**config.mk**
```make
export PLATFORM = asap7
export DESIGN_NAME = pipelined_cla_adder
export DESIGN_NICKNAME = d
export VERILOG_FILES = /design/src/rtl/pipelined_cla_adder.sv
export SDC_FILE = /design/constraint.sdc
export NUM_CORES = 1
export LEC_CHECK = 0
export BUFFER_PORTS_ARGS = -buffer_cell BUFx4_ASAP7_75t_R
export CAP_MARGIN = 20
export CORE_ASPECT_RATIO = 2
export CORE_MARGIN = 1
export CORE_UTILIZATION = 40
export CORNER = BC
export DETAILED_ROUTE_END_ITERATION = 12
export GPL_ROUTABILITY_DRIVEN = 1
export PLACE_DENSITY = 0.72
export SYNTH_ARGS = -nofsm -noshare
export SYNTH_HDL_FRONTEND = slang
export SYNTH_SLANG_ARGS = --single-unit
export TNS_END_PERCENT = 100
```
**constraint.sdc**
```tcl
# times in ps, capacitances in fF
create_clock -name clk -period 1150 [get_ports clk]
set_input_delay 230 -clock clk [delete_from_list [all_inputs] [get_ports clk]]
set_output_delay 230 -clock clk [all_outputs]
set_load 5 [all_outputs]
```
**src/rtl/pipelined_cla_adder.sv**
```systemverilog
// Pipelined carry-lookahead adder/subtractor built from 4-bit lookahead groups, valid/ready on both sides.
// Optional saturation on signed overflow is enabled by defining CLA_SATURATE_EN (adds the in_sat port).
module pipelined_cla_adder #(
  parameter int unsigned WIDTH  = 32,
  parameter int unsigned STAGES = 2
) (
  input  logic             clk,
  input  logic             rst,
  input  logic             in_valid,
  output logic             in_ready,
  input  logic [WIDTH-1:0] in_a,
  input  logic [WIDTH-1:0] in_b,
  input  logic             in_cin,
  input  logic             in_sub,
`ifdef CLA_SATURATE_EN
  input  logic             in_sat,
`endif
  output logic             out_valid,
  input  logic             out_ready,
  output logic [WIDTH-1:0] out_sum,
  output logic             out_cout,
  output logic             out_ovf,
  output logic             out_zero
);

  localparam int unsigned GROUPS = WIDTH / 4;
  localparam int unsigned GPS    = GROUPS / STAGES;
  localparam int unsigned SW     = 4 * GPS;
  localparam int unsigned MSB    = WIDTH - 1;
  localparam int unsigned LAST   = STAGES - 1;
  // Operand registers exist only for stages that still feed a later stage.
  localparam int unsigned PIPE   = (STAGES > 1) ? STAGES - 1 : 1;

  logic [STAGES-1:0][WIDTH-1:0] s_q, s_d;
  logic [PIPE-1:0][WIDTH-1:0]   a_q, a_d, b_q, b_d;
  logic [PIPE-1:0]              sat_q, sat_d;
  logic [STAGES-1:0]            v_q, v_d, c_q, c_d, r;
  logic                         ovf_q, ovf_d, zero_q, zero_d;
  logic                         sat_in;

`ifdef CLA_SATURATE_EN
  assign sat_in = in_sat;
`else
  assign sat_in = 1'b0;
`endif

  // Stage k may advance when it is empty or some stage downstream of it can drain.
  always_comb begin
    r = '0;
    for (int unsigned k = 0; k < STAGES; k++) begin
      logic acc;
      acc = out_ready;
      for (int unsigned j = k; j < STAGES; j++) acc = acc | ~v_q[j];
      r[k] = acc;
    end
  end

  always_comb begin
    s_d    = '0;
    a_d    = '0;
    b_d    = '0;
    sat_d  = '0;
    v_d    = '0;
    c_d    = '0;
    ovf_d  = 1'b0;
    zero_d = 1'b0;
    for (int unsigned k = 0; k < STAGES; k++) begin
      logic [WIDTH-1:0] sa, sb, ss;
      logic             sc, sv, st, acc, term;
      logic [SW-1:0]    p, g, bc;
      logic [GPS-1:0]   gp, gg;
      logic [GPS:0]     gc;
      int unsigned      km1, kk;
      km1 = (k == 0) ? 0 : k - 1;
      kk  = (k < PIPE) ? k : 0;
      if (k == 0) begin
        sa = in_a;
        sb = in_sub ? ~in_b : in_b;
        ss = '0;
        sc = in_sub | in_cin;
        sv = in_valid;
        st = sat_in;
      end else begin
        sa = a_q[km1];
        sb = b_q[km1];
        ss = s_q[km1];
        sc = c_q[km1];
        sv = v_q[km1];
        st = sat_q[km1];
      end
      p = sa[k*SW +: SW] ^ sb[k*SW +: SW];
      g = sa[k*SW +: SW] & sb[k*SW +: SW];
      for (int unsigned j = 0; j < GPS; j++) begin
        gp[j] = &p[4*j +: 4];
        gg[j] = g[4*j+3] | (p[4*j+3] & g[4*j+2]) | (&p[4*j+2 +: 2] & g[4*j+1])
              | (&p[4*j+1 +: 3] & g[4*j]);
      end
      // Second-level lookahead: every group carry is a flat sum of products.
      gc    = '0;
      gc[0] = sc;
      for (int unsigned j = 1; j <= GPS; j++) begin
        acc = sc;
        for (int unsigned n = 0; n < j; n++) acc = acc & gp[n];
        for (int unsigned m = 0; m < j; m++) begin
          term = gg[m];
          for (int unsigned n = m + 1; n < j; n++) term = term & gp[n];
          acc = acc | term;
        end
        gc[j] = acc;
      end
      bc = '0;
      for (int unsigned j = 0; j < GPS; j++) begin
        for (int unsigned i = 0; i < 4; i++) begin
          acc = gc[j];
          for (int unsigned n = 0; n < i; n++) acc = acc & p[4*j+n];
          for (int unsigned m = 0; m < i; m++) begin
            term = g[4*j+m];
            for (int unsigned n = m + 1; n < i; n++) term = term & p[4*j+n];
            acc = acc | term;
          end
          bc[4*j+i] = acc;
        end
      end
      ss[k*SW +: SW] = p ^ bc;
      if (k == LAST) begin
        ovf_d = (sa[MSB] == sb[MSB]) && (ss[MSB] != sa[MSB]);
        if (ovf_d && st)
          ss = sa[MSB] ? {1'b1, {(WIDTH-1){1'b0}}} : {1'b0, {(WIDTH-1){1'b1}}};
        zero_d = sv && (ss == '0);
      end else begin
        a_d[kk]   = sa;
        b_d[kk]   = sb;
        sat_d[kk] = st;
      end
      s_d[k] = ss;
      c_d[k] = gc[GPS];
      v_d[k] = sv;
    end
  end

  always_ff @(posedge clk) begin
    if (rst) begin
      s_q    <= '0;
      a_q    <= '0;
      b_q    <= '0;
      sat_q  <= '0;
      v_q    <= '0;
      c_q    <= '0;
      ovf_q  <= 1'b0;
      zero_q <= 1'b0;
    end else begin
      for (int unsigned k = 0; k < STAGES; k++) begin
        if (r[k]) begin
          s_q[k] <= s_d[k];
          c_q[k] <= c_d[k];
          v_q[k] <= v_d[k];
          if (k < LAST) begin
            a_q[(k < PIPE) ? k : 0]   <= a_d[(k < PIPE) ? k : 0];
            b_q[(k < PIPE) ? k : 0]   <= b_d[(k < PIPE) ? k : 0];
            sat_q[(k < PIPE) ? k : 0] <= sat_d[(k < PIPE) ? k : 0];
          end
        end
      end
      if (r[LAST]) begin
        ovf_q  <= ovf_d;
        zero_q <= zero_d;
      end
    end
  end

  assign in_ready  = r[0];
  assign out_valid = v_q[LAST];
  assign out_sum   = s_q[LAST];
  assign out_cout  = c_q[LAST];
  assign out_ovf   = ovf_q;
  assign out_zero  = zero_q;

endmodule

```
# ---- Word level (Yosys, flattened, before mapping)
# Index checks and enable logic that the tools add are counted.
dict set report word_totals {
  register_bits 118
  out_inout_bits 37
  inputBits 70
}
dict set report classes {
  n_reduce_logical 27
  n_bitwise 197
  eq_ne 2
  muxes 1
}
# op count
set ops {}
lappend ops {{$or A1 B1 Y1} 96}
lappend ops {{$and A1 B1 Y1} 92}
lappend ops {{$xor A16 B16 Y16} 4}
lappend ops {{$and A16 B16 Y16} 2}
lappend ops {{$logic_not A32 Y1} 1}
lappend ops {{$mux W32} 1}
lappend ops {{$not A32 Y32} 1}
lappend ops {{$reduce_and A4 Y1} 8}
lappend ops {{$reduce_and A3 Y1} 8}
lappend ops {{$reduce_and A2 Y1} 8}
lappend ops {{$logic_and A1 B1 Y1} 2}
lappend ops {{$not A1 Y1} 2}
lappend ops {{$eq A1 B1 Y1} 1}
lappend ops {{$ne A1 B1 Y1} 1}

# ---- Logic depth before layout (Yosys ltp)
# Gate-level depths: netlist of the first run.
dict set report depth {
  ltp_word 19
  mapped_depth 18
}

# ---- Worst setup path before layout of the first run
# Ideal clock, no wire load.
dict set report synth_timing {
  kind {input-to-reg}
  from {input port in_sub}
  to {register s_q[14] (netlist bit)}
  cell_stages 18
  required_time_ps 1135.0
  path_buffers 2
  setup_ps 15.0
  arrival_ps 581.1
  path_slack_ps 553.9
  cell_sequence {BUFx6f BUFx12f AO221x1 AOI21x1 AOI221x1 OR5x1 AOI21x1 FAx1 MAJx2 MAJx2 MAJx2 INVx1 FAx1 FAx1 XOR2x2 XNOR2x2 AO21x1 AND2x2}
}
dict set report synth_via {
  elab_chain_cells 16
  elab_cells_between_ends 46
  cone_classes {mux: 1; bitwise: 36; reduce/logical: 9}
}
# element line_no
set synth_lines {}
lappend synth_lines {{start, declared} 14} ;# input logic in_sub,
lappend synth_lines {{$mux W32} 78} ;# sb = in_sub ? ~in_b : in_b;
lappend synth_lines {{$xor A16 B16 Y16 / $and A16 B16 Y16 (equally long branches)} {91, 92}}
lappend synth_lines {{$and A1 B1 Y1 / $reduce_and A2 Y1 (equally long branches)} 95} ;# gg[j] = g[4*j+3] | (p[4*j+3] & g[4*j+2]) | (&p[4*j+2 +: 2] & g[4*j+1])
lappend synth_lines {{$or A1 B1 Y1 / $and A1 B1 Y1 (equally long branches)} 95}
lappend synth_lines {{$or A1 B1 Y1} 95}
lappend synth_lines {{$or A1 B1 Y1} 96} ;# | (&p[4*j+1 +: 3] & g[4*j]);
lappend synth_lines {{$and A1 B1 Y1 (2 in a row)} 106} ;# for (int unsigned n = m + 1; n < j; n++) term = term & gp[n];
lappend synth_lines {{$or A1 B1 Y1 (3 in a row)} 107} ;# acc = acc | term;
lappend synth_lines {{$and A1 B1 Y1 (2 in a row)} 115} ;# for (int unsigned n = 0; n < i; n++) acc = acc & p[4*j+n];
lappend synth_lines {{$or A1 B1 Y1 (2 in a row)} 119} ;# acc = acc | term;
lappend synth_lines {{$xor A16 B16 Y16 (*)} 124} ;# ss[k*SW +: SW] = p ^ bc;
lappend synth_lines {{end signal, assigned by index} 154} ;# s_q[k] <= s_d[k];
lappend synth_lines {{end, declared} 34} ;# logic [STAGES-1:0][WIDTH-1:0] s_q, s_d;
# Every way passes the cells marked *; elsewhere a longest branch is shown, timed or not.
# A chain may end at the register's enable or synchronous reset.

# ---- Final worst setup path of the first run
dict set report layout_timing {
  from {input port out_ready}
  to {output port in_ready}
}
dict set report layout_via {
  elab_chain_cells 2
}
# element line_no
set layout_lines {}
lappend layout_lines {{start, declared} 19} ;# input logic out_ready,
lappend layout_lines {{$or A1 B1 Y1 (2 in a row)} 53} ;# for (int unsigned j = k; j < STAGES; j++) acc = acc | ~v_q[j];
lappend layout_lines {{end, declared} 10} ;# output logic in_ready,
# Every way passes these cells.

==> metrics.yaml, run 1 <==
run_status:
  outcome: "finished, final reports clean"
worst_hold_path:
  hold_class: "flop to flop"
grt:
  track_usage: 0.0700
  grt_max_degree: 86
  grt_pass1_wl_um: 2170
  grt_overflow: 0
  grt_pass1_vias: 4551
synthesis:
  ys_warn_count: 1
  netlist_area_um2: 71.8
  syn_avg_cell_area_um2: 0.135
  ys_ff_latch: 86
  synthFlopType: "DFFHQNx1"
  netlist_instances: 531
  mappedNetlistNets: 623
  async_reset_ff_frac: 0
  synth.yosys.seq_area_share: 0.349
  synth.distinct_cells: 35
cts:
  cts_tree: "done"
  clock_latency_ps: 50
  cts.sinks: 86
  cts_setup_buffers: 0
  cts-root-buf: "BUFx4"
  cts_made_buffers: 9
  postCtsHoldBufs: 0
  clockBufferDepth: 2
  clk_pin_slew_ps: 19
  h-tree-depth: 3
  postCtsResizedCells: 0
placement:
  placed_cell_area_um2: 84.2
  place.gp.congestion: 0.539
  port_buffers: 106
  dp_hpwl_um: 1100
  preCtsSetupSlack_ps: 401
die:
  num_rows: 69
  die-area_um2: 240
  dieHeight_um: 20.9
  dieWidth_um: 11.5
  initial_utilization: 0.410
  pin_count: 107
  core-area_um2: 175
timing:
  setup_tns_ps: 0
  hold_viol_final: 0
  worst_pin_slew_ps: 206
  fmax_mhz: 1320
  min_period_over_period: 0.658
  fin_ws_ps: 393
  slew_headroom: 0.357
  report.final.slew_viol_count: 0
  rsz0062_at_grt: "no"
  period_minus_slack_ps: 757
  finClkSkew_ps: 4.12
  setup_viol: 0
worst_setup_path:
  critPathSlowestCell: "AND2x2"
  crit_type: "primary input to primary output"
  end_kind: "primary output"
  slowest_delay_ps: 96
  critPathLaunchType: "primary input"
  cp.arrival_ps: 527
  cpMostUsedCell: "BUFx4"
  timing.critical_path.cells: "BUFx4 -> NOR2x1 -> AND2x2 -> INVx2 -> BUFx4"
  required_ps: 920
  cp_max_fo: 65
flow_run:
  cap_violations: 0
detailed_routing:
  dr_total_vias: 4686
  ant_nets: 0
  first_pass_iters: 4
  vias_per_cell: 6.16
  wire_per_inst_um: 1.80
  routed_wirelength_um: 1370
  drc: 0
  drt-initial-drc-count: 156
cells_and_area:
  design_area_um2: 86.6
  nNetsFinal: 710
  area_growth_pct: 20.6
  drive_gt1_frac: 0.501
  n_antenna_cell: 0
pwr:
  cellLeakagePower_nw: 57.1
  finalPower_w: 0.000343
  ir_drop_mv: 1.26
  cellPowerDensity_mw_per_mm2: 3960
[per-stage QoR]
step / util / std cells / hold WS [ps]
after floorplan: - / 531 / 43.3
after global placement: 0.481 / 745 / 44.8
after detailed placement: 0.481 / 745 / 46.1
after CTS: 0.495 / 761 / 46.4
after global routing: 0.495 / 761 / 48.1
final: 0.495 / 761 / 46.0
[critical path: cells and delay by family]
family                 cells  cell delay (ps)
and+or+nand+nor            2              124
buffers and inverters      3              151
[registers in the layout, indices dropped and copies added, names as in the netlist]
name	cells
c_q	2
s_q	16
out_sum	32
v_q	2
out_zero	1
b_q	16
a_q	16
out_ovf	1
[cells in the mapped netlist, types with 5 or more instances]
| cell | instances | area [um^2] |
|---|---|---|
| OR3x1 | 7 | 0.612 |
| XOR2x2 | 24 | 3.85 |
| AND4x1 | 5 | 0.510 |
| OR2x2 | 17 | 1.49 |
| AND2x2 | 12 | 1.05 |
| NOR2x1 | 6 | 0.525 |
| XNOR2x2 | 30 | 4.81 |
| INVx1 | 83 | 3.63 |
| AO21x1 | 7 | 0.612 |
| OA211x2 | 77 | 8.98 |
| FAx1 | 22 | 4.49 |
| MAJx2 | 15 | 1.97 |
| NAND2x1 | 70 | 6.12 |
| DFFHQNx1 | 86 | 25.1 |
| AO22x1 | 5 | 0.656 |
| BUFx2 | 28 | 2.04 |
[cell type report]
| type | instances | area [um^2] |
|---|---|---|
| Tap cell | 138 | 4.02 |
| Multi-Input combinational cell | 330 | 40.5 |
| Clock buffer | 14 | 2.22 |
| Fill cell | 874 | 88.5 |
| Timing Repair Buffer | 107 | 10.9 |
| Sequential cell | 86 | 25.1 |
| Clock inverter | 2 | 0.175 |
| Inverter | 84 | 3.69 |
[logic make-up after synthesis]
logic type,after synthesis,synth area share
xor gates and xnor gates,55,0.123
adders and majority gates,37,0.0900
buffers and inverters,115,0.0867
DFF,86,0.349
and+or+nand+nor,127,0.159
AOI/OAI and AO/OA,111,0.191
[routing by layer]
metal / wire length [um] / global-route usage / vias up
M1: - / - / 1878
M2: 458 / 0.131 / 2524
M3: 753 / 0.158 / 224
M4: 87 / 0.0205 / 60
M5: 66 / 0.0288 / 0
M6: 0 / 0 / 0
M7: 0 / 0 / -
[power by group]
part           leakage [nW]  internal (W)  switching (W)
sequential             13.8      0.000130      0.0000100
clock                  2.09     0.0000519      0.0000407
combinational          41.2     0.0000618      0.0000483
[worst paths after layout]
path	from	end	slack (ps)	cells after the start
worst max-delay path	out_ready	in_ready	393	5
worst min-delay path	out_zero	out_zero	46	2
worst max register to register	b_q[16]	out_zero	715	16
worst min register to register	out_zero	out_zero	46	2
[cells in the final DEF, fill, tap and decap left out, types with 4 or more instances in the layout]
cell,n
OR2x2,17
DFFHQNx1,86
AO21x1,7
OR3x1,7
NAND2x1,70
XNOR2x2,30
OA211x2,77
AO22x1,5
OA21x2,4
MAJx2,15
AND3x1,4
FAx1,22
NOR2x1,6
XOR2x2,24
INVx1,83
AND4x1,5
AND2x2,12
BUFx4,115
No activity file was read; power rests on OpenSTA's default activity.
==> inputs of run 2 (changes only) <==
- clock period: 1150 -> 721 ps (I/O delays scaled with it)
==> run 2 against run 1 <==
Total power increased by 53%. Register-to-register slack got worse by 420 ps. Via count shrank 0.60%. Critical path type is now primary input to flop. Largest power group unchanged.
==> metrics.yaml, run 2 (synthesis gave the netlist of run 1 again) <==
detailed_routing:
  vias_per_cell: 6.10  # -0.86%
  first_pass_iters: 4  # unchanged
  dr_total_vias: 4658  # -0.60%
  wl_m3_um: 730  # -3.1%
  wl_m4_um: 86  # -1.1%
  routed_wirelength_um: 1370  # unchanged
  ant_nets: 0  # unchanged
  wire_per_inst_um: 1.79  # -0.26%
  drc: 0  # unchanged
  wl_m2_um: 471  # +2.8%
  drt-initial-drc-count: 81  # -48%
run_status:
  outcome: "finished, final reports clean"
cells_and_area:
  n_antenna_cell: 0  # unchanged
  regArea_um2: 25.1  # unchanged
  largest_reg_flops: 32  # unchanged
  nFillCells: 889  # +1.7%
  area_growth_pct: 20.6  # unchanged
  final_cells: 763  # +0.26%
  final_common_cell: "BUFx4"
  design_area_um2: 86.6  # unchanged
  most-common-layout-cells: "BUFx4 (115), DFFHQNx1 (86), INVx1 (83), OA211x2 (77), NAND2x1 (70)"
  nNetsFinal: 712  # +0.28%
  drive_gt1_frac: 0.502  # +0.00160
  multi_input_area_um2: 40.5  # unchanged
cts:
  clock_latency_ps: 49  # about the same
  cts_tree: "done"
  clk_pin_slew_ps: 20  # about the same
  cts.sinks: 86  # unchanged
  clockBufferDepth: 2  # unchanged
  cts-root-buf: "BUFx4"
  cts_setup_buffers: 0  # unchanged
  cts_made_buffers: 9  # unchanged
  postCtsHoldBufs: 0  # unchanged
  postCtsResizedCells: 0  # unchanged
  h-tree-depth: 3  # unchanged
placement:
  placed_cell_area_um2: 84.3  # +0.21%
  place.gp.congestion: 0.546  # +1.3%
  preCtsSetupSlack_ps: 159  # -242 ps
  place_inst: 747  # +0.27%
  port_buffers: 106  # unchanged
  dp_hpwl_um: 1120  # +1.1%
timing:
  setup_viol: 0  # unchanged
  setup_tns_ps: 0  # unchanged
  worst_pin_slew_ps: 177  # -29.2 ps
  report.final.slew_viol_count: 0  # unchanged
  fin_ws_ps: 218  # -175 ps
  slew_headroom: 0.448  # +0.0913
  period_minus_slack_ps: 503
  rsz0062_at_grt: "no"
  finClkSkew_ps: 3.20  # -0.930 ps
  hold_viol_final: 0  # unchanged
  fmax_mhz: 1990
  min_period_over_period: 0.697
grt:
  grt_pass1_wl_um: 2250  # +3.9%
  use_m3: 0.161  # +0.00388
  track_usage: 0.0730  # +0.00298
  grt.m2_usage: 0.138  # +0.00703
  m4_usage: 0.0205  # unchanged
  grt_overflow: 0  # unchanged
  grt_max_degree: 86  # unchanged
  grt_pass1_vias: 4705  # +3.4%
  grt-busiest-layer: "M3"
die:
  num_rows: 69  # unchanged
  pin_count: 107  # unchanged
  die-area_um2: 240  # unchanged
  core-area_um2: 175  # unchanged
  initial_utilization: 0.410  # unchanged
  dieWidth_um: 11.5  # unchanged
  dieHeight_um: 20.9  # unchanged
pwr:
  cellLeakagePower_nw: 56.9  # -0.34%
  switching_share: 0.305  # +0.0158
  seqPwrFrac: 0.425  # +0.016
  p_comb_frac: 0.333  # +0.012
  pwr-share-clk: 0.242  # -0.028
  p_int_w: 0.000365  # +50%
  switchingPower_w: 0.000160  # +62%
  ir_drop_mv: 1.61  # +29%
  cellPowerDensity_mw_per_mm2: 6070  # +53%
worst_setup_path:
  slowest_delay_ps: 36  # -60 ps
  critPathSlowestCell: "BUFx4"
  end_kind: "flop"
  r2r_slack_ps: 290  # -425 ps
  cp.arrival_ps: 543  # +16 ps
  critPathLaunchType: "primary input"
  timing.critical_path.cells: "BUFx4 -> XNOR2x2 -> AO211x2 -> AOI221x1 -> OR5x1 -> AOI21x1 -> FAx1 -> MAJx2 -> MAJx2 -> MAJx2 -> INVx1 -> FAx1 -> FAx1 -> XOR2x2 -> XNOR2x2 -> AO21x1 -> AND2x2"
  cp_max_fo: 36  # -45%
  required_ps: 761  # -159 ps
  crit_type: "primary input to flop"
worst_hold_path:
  hold_class: "flop to flop"
flow_run:
  cap_violations: 0  # unchanged
-- run 2: power by group through the flow --
stage | Combinational [W] | Clock [W] | Sequential, W
after floorplan | 0.000136 | 0 | 0.000228
after global placement | 0.000174 | 0 | 0.000230
after detailed placement | 0.000176 | 0 | 0.000230
after CTS | 0.000176 | 0.000129 | 0.000224
after global routing | 0.000183 | 0.000134 | 0.000225
final | 0.000175 | 0.000127 | 0.000223
-- run 2: final cells by class --
cell class                      count  area share
Tap cell                          138      0.0465
Clock inverter                      4     0.00724
Sequential cell                    86       0.290
Clock buffer                       12      0.0184
Multi-Input combinational cell    330       0.468
Inverter                           84      0.0426
Timing Repair Buffer              109       0.128
-- run 2: layer usage --
metal,vias up,share of wire
M6,0,0
M5,0,0.056
M7,-,0
M4,64,0.063
M1,1881,-
M3,227,0.53
M2,2486,0.34
-- run 2: metrics by stage --
stage | utilization | power [W] | hold slack (ps)
after CTS | 0.495 | 0.000529 | 46.5
after global routing | 0.495 | 0.000541 | 48.4
after global placement | 0.482 | 0.000404 | 44.7
final | 0.495 | 0.000525 | 45.3
after detailed placement | 0.482 | 0.000406 | 46.0
after floorplan | - | 0.000364 | 43.3
-- run 2: final timing paths --
| kind | cells after the start | start | to |
|---|---|---|---|
| worst max-delay path | 17 | in_sub | s_q[14] |
| worst min-delay path | 2 | out_zero | out_zero |
| worst max register to register | 16 | a_q[21] | out_zero |
| worst min register to register | 2 | out_zero | out_zero |
-- run 2: critical path: cells and delay by family --
kind | cells | cell delay, ps
compound gates | 4 | 61
xor+xnor | 3 | 88
fa+ha+maj | 6 | 144
buf+inv | 2 | 46
simple gates | 2 | 50
==> inputs of run 3 (changes only) <==
- PLACE_DENSITY: 0.72 -> 0.74
- clock period: 721 -> 450 ps (I/O delays scaled with it)
==> run 3 against run 2 <==
Global-route usage about the same. Count of clock-buffer cells in the layout unchanged. Critical path type is now flop to flop. Worst hold slack better by 0.46 ps.
==> metrics.yaml, run 3 (synthesis gave the netlist of run 1 again) <==
cts:
  postCtsHoldBufs: 0  # unchanged
  clock_latency_ps: 48  # about the same
  cts.sinks: 86  # unchanged
  cts_tree: "done"
  cts_setup_buffers: 0  # unchanged
  h-tree-depth: 3  # unchanged
  clockBufferDepth: 2  # unchanged
  clk_pin_slew_ps: 20  # about the same
  cts-root-buf: "BUFx4"
  postCtsResizedCells: 0  # unchanged
  cts_made_buffers: 9  # unchanged
cells_and_area:
  nNetsFinal: 739  # +3.8%
  regArea_um2: 25.1  # unchanged
  final_common_cell: "BUFx4"
  drive_gt1_frac: 0.523  # +0.0206
  most-common-layout-cells: "BUFx4 (115), DFFHQNx1 (86), INVx1 (83), OA211x2 (77), NAND2x1 (70)"
  area_growth_pct: 23.4
  nFillCells: 908  # +2.1%
  design_area_um2: 88.5  # +2.3%
  postLayoutCoreUtil: 0.506  # +0.0113
  final_cells: 790  # +3.5%
  multi_input_area_um2: 40.5  # unchanged
  largest_reg_flops: 32  # unchanged
  n_antenna_cell: 0  # unchanged
worst_setup_path:
  required_ps: 489  # -272 ps
  r2r_slack_ps: 16  # -274 ps
  critPathLaunchType: "flop"
  reg2reg_to: "out_zero"
  cp_max_fo: 5  # -86%
  cp.arrival_ps: 473  # -70 ps
  r2r-start: "a_q[21]"
  worstRegToRegCells: 16  # unchanged
  end_kind: "flop"
  crit_type: "flop to flop"
grt:
  grt_pass1_vias: 4748  # +0.91%
  grt_overflow: 0  # unchanged
  grt_max_degree: 65  # -24%
  grt_pass1_wl_um: 2260  # +0.49%
  track_usage: 0.0732  # +0.000234
detailed_routing:
  routed_wirelength_um: 1410  # +2.9%
  drt-initial-drc-count: 127  # +57%
  ant_nets: 0  # unchanged
  dr_total_vias: 4817  # +3.4%
  vias_per_cell: 6.10  # -0.12%
  drc: 0  # unchanged
  wire_per_inst_um: 1.78  # -0.66%
  first_pass_iters: 4  # unchanged
pwr:
  switching_share: 0.301  # -0.00322
  pwr-share-clk: 0.227  # -0.015
  cellPowerDensity_mw_per_mm2: 9470  # +56%
  p_comb_frac: 0.348  # +0.015
  cellLeakagePower_nw: 58.7  # +3.2%
  ir_drop_mv: 3.20  # +98%
  seqPwrFrac: 0.425  # about the same
  p_int_w: 0.000586  # +60%
  switchingPower_w: 0.000253  # +58%
timing:
  setup_viol: 0  # unchanged
  rsz0062_at_grt: "no"
  worst_pin_slew_ps: 150  # -26.4 ps
  report.final.slew_viol_count: 0  # unchanged
  hold_ws_ps: 45.8  # +0.459 ps
  fin_ws_ps: 16.1  # -202 ps
  hold_viol_final: 0  # unchanged
  period_minus_slack_ps: 434
  fmax_mhz: 2300
  slew_headroom: 0.531  # +0.0825
  finClkSkew_ps: 3.30  # +0.100 ps
  min_period_over_period: 0.964
flow_run:
  cap_violations: 0  # unchanged
placement:
  place.gp.congestion: 0.551  # +0.90%
  preCtsSetupSlack_ps: -12.3  # -172 ps
  place_inst: 774  # +3.6%
  port_buffers: 106  # unchanged
  dp_hpwl_um: 1190  # +6.3%
  placed_cell_area_um2: 86.7  # +2.8%
run_status:
  outcome: "finished, final reports clean"
die:
  initial_utilization: 0.410  # unchanged
  die-area_um2: 240  # unchanged
  pin_count: 107  # unchanged
  num_rows: 69  # unchanged
  core-area_um2: 175  # unchanged
  dieWidth_um: 11.5  # unchanged
  dieHeight_um: 20.9  # unchanged
worst_hold_path:
  hold_class: "flop to flop"
  holdPathEnd: "out_zero"
  hp-start: "out_zero"
  whs_path_depth: 2  # unchanged
run 3: cell count changes in the layout (fill, tap and decap cells not counted):
cell,delta
BUFx2,+2
BUFx3,+27
BUFx4f,-2
CKINVDCx6p67,-1
INVx3,+2
INVx5,-2
INVx6,+1
run 3: power groups by stage:
stage	logic, W	registers, W	clock network (W)
4_1_cts	0.000294	0.000357	0.000192
3_3_place_gp	0.000291	0.000367	0
3_5_place_dp	0.000294	0.000367	0
2_1_floorplan	0.000217	0.000366	0
5_1_grt	0.000304	0.000358	0.000199
6_report	0.000292	0.000356	0.000190
run 3: worst max-delay path by stage:
stage / start / slack (ps) / cells after the start / to
after floorplan: in_sub / 0.9 / 18 / s_q[14]
after global placement: in_sub / -7 / 17 / s_q[14]
after detailed placement: in_sub / -12 / 17 / s_q[14]
after CTS: a_q[21] / 16 / 16 / out_zero
after global routing: a_q[21] / 4 / 16 / out_zero
final: a_q[21] / 16 / 16 / out_zero
run 3: worst max-delay path, stage by stage, from the launching register on:
cell and delay [ps]:
DFFHQNx1 59, XNOR2x2 30, OR3x1 22, OR3x1 27, AO32x1 25, AND3x1 15, FAx1 21, FAx1 19
INVx1 13, FAx1 18, INVx1 16, FAx1 45, AND4x1 26, AND5x1 32, NAND2x1 7, OR5x1 35
AOI21x1 10
run 3: layout make-up:
| class | instances | share of cell area |
|---|---|---|
| multi-input combinational | 330 | 0.457 |
| sequential | 86 | 0.283 |
| clock inverter | 4 | 0.00379 |
| timing repair buffer | 136 | 0.152 |
| inverter | 84 | 0.0417 |
| tap | 138 | 0.0454 |
| clock buffer | 12 | 0.0170 |
run 3: stage by stage:
stage | total power (W) | setup TNS, ps
after floorplan | 0.000583 | 0
after global placement | 0.000657 | -11.0
after detailed placement | 0.000661 | -24.8
after CTS | 0.000843 | 0
after global routing | 0.000862 | 0
final | 0.000839 | 0
run 3: layer usage:
metal | GRT usage | routed length, um
M2 | 0.136 | 479
M3 | 0.168 | 785
M4 | 0.0179 | 69
M5 | 0.0312 | 71
M6 | 0 | 0
M7 | 0 | 0
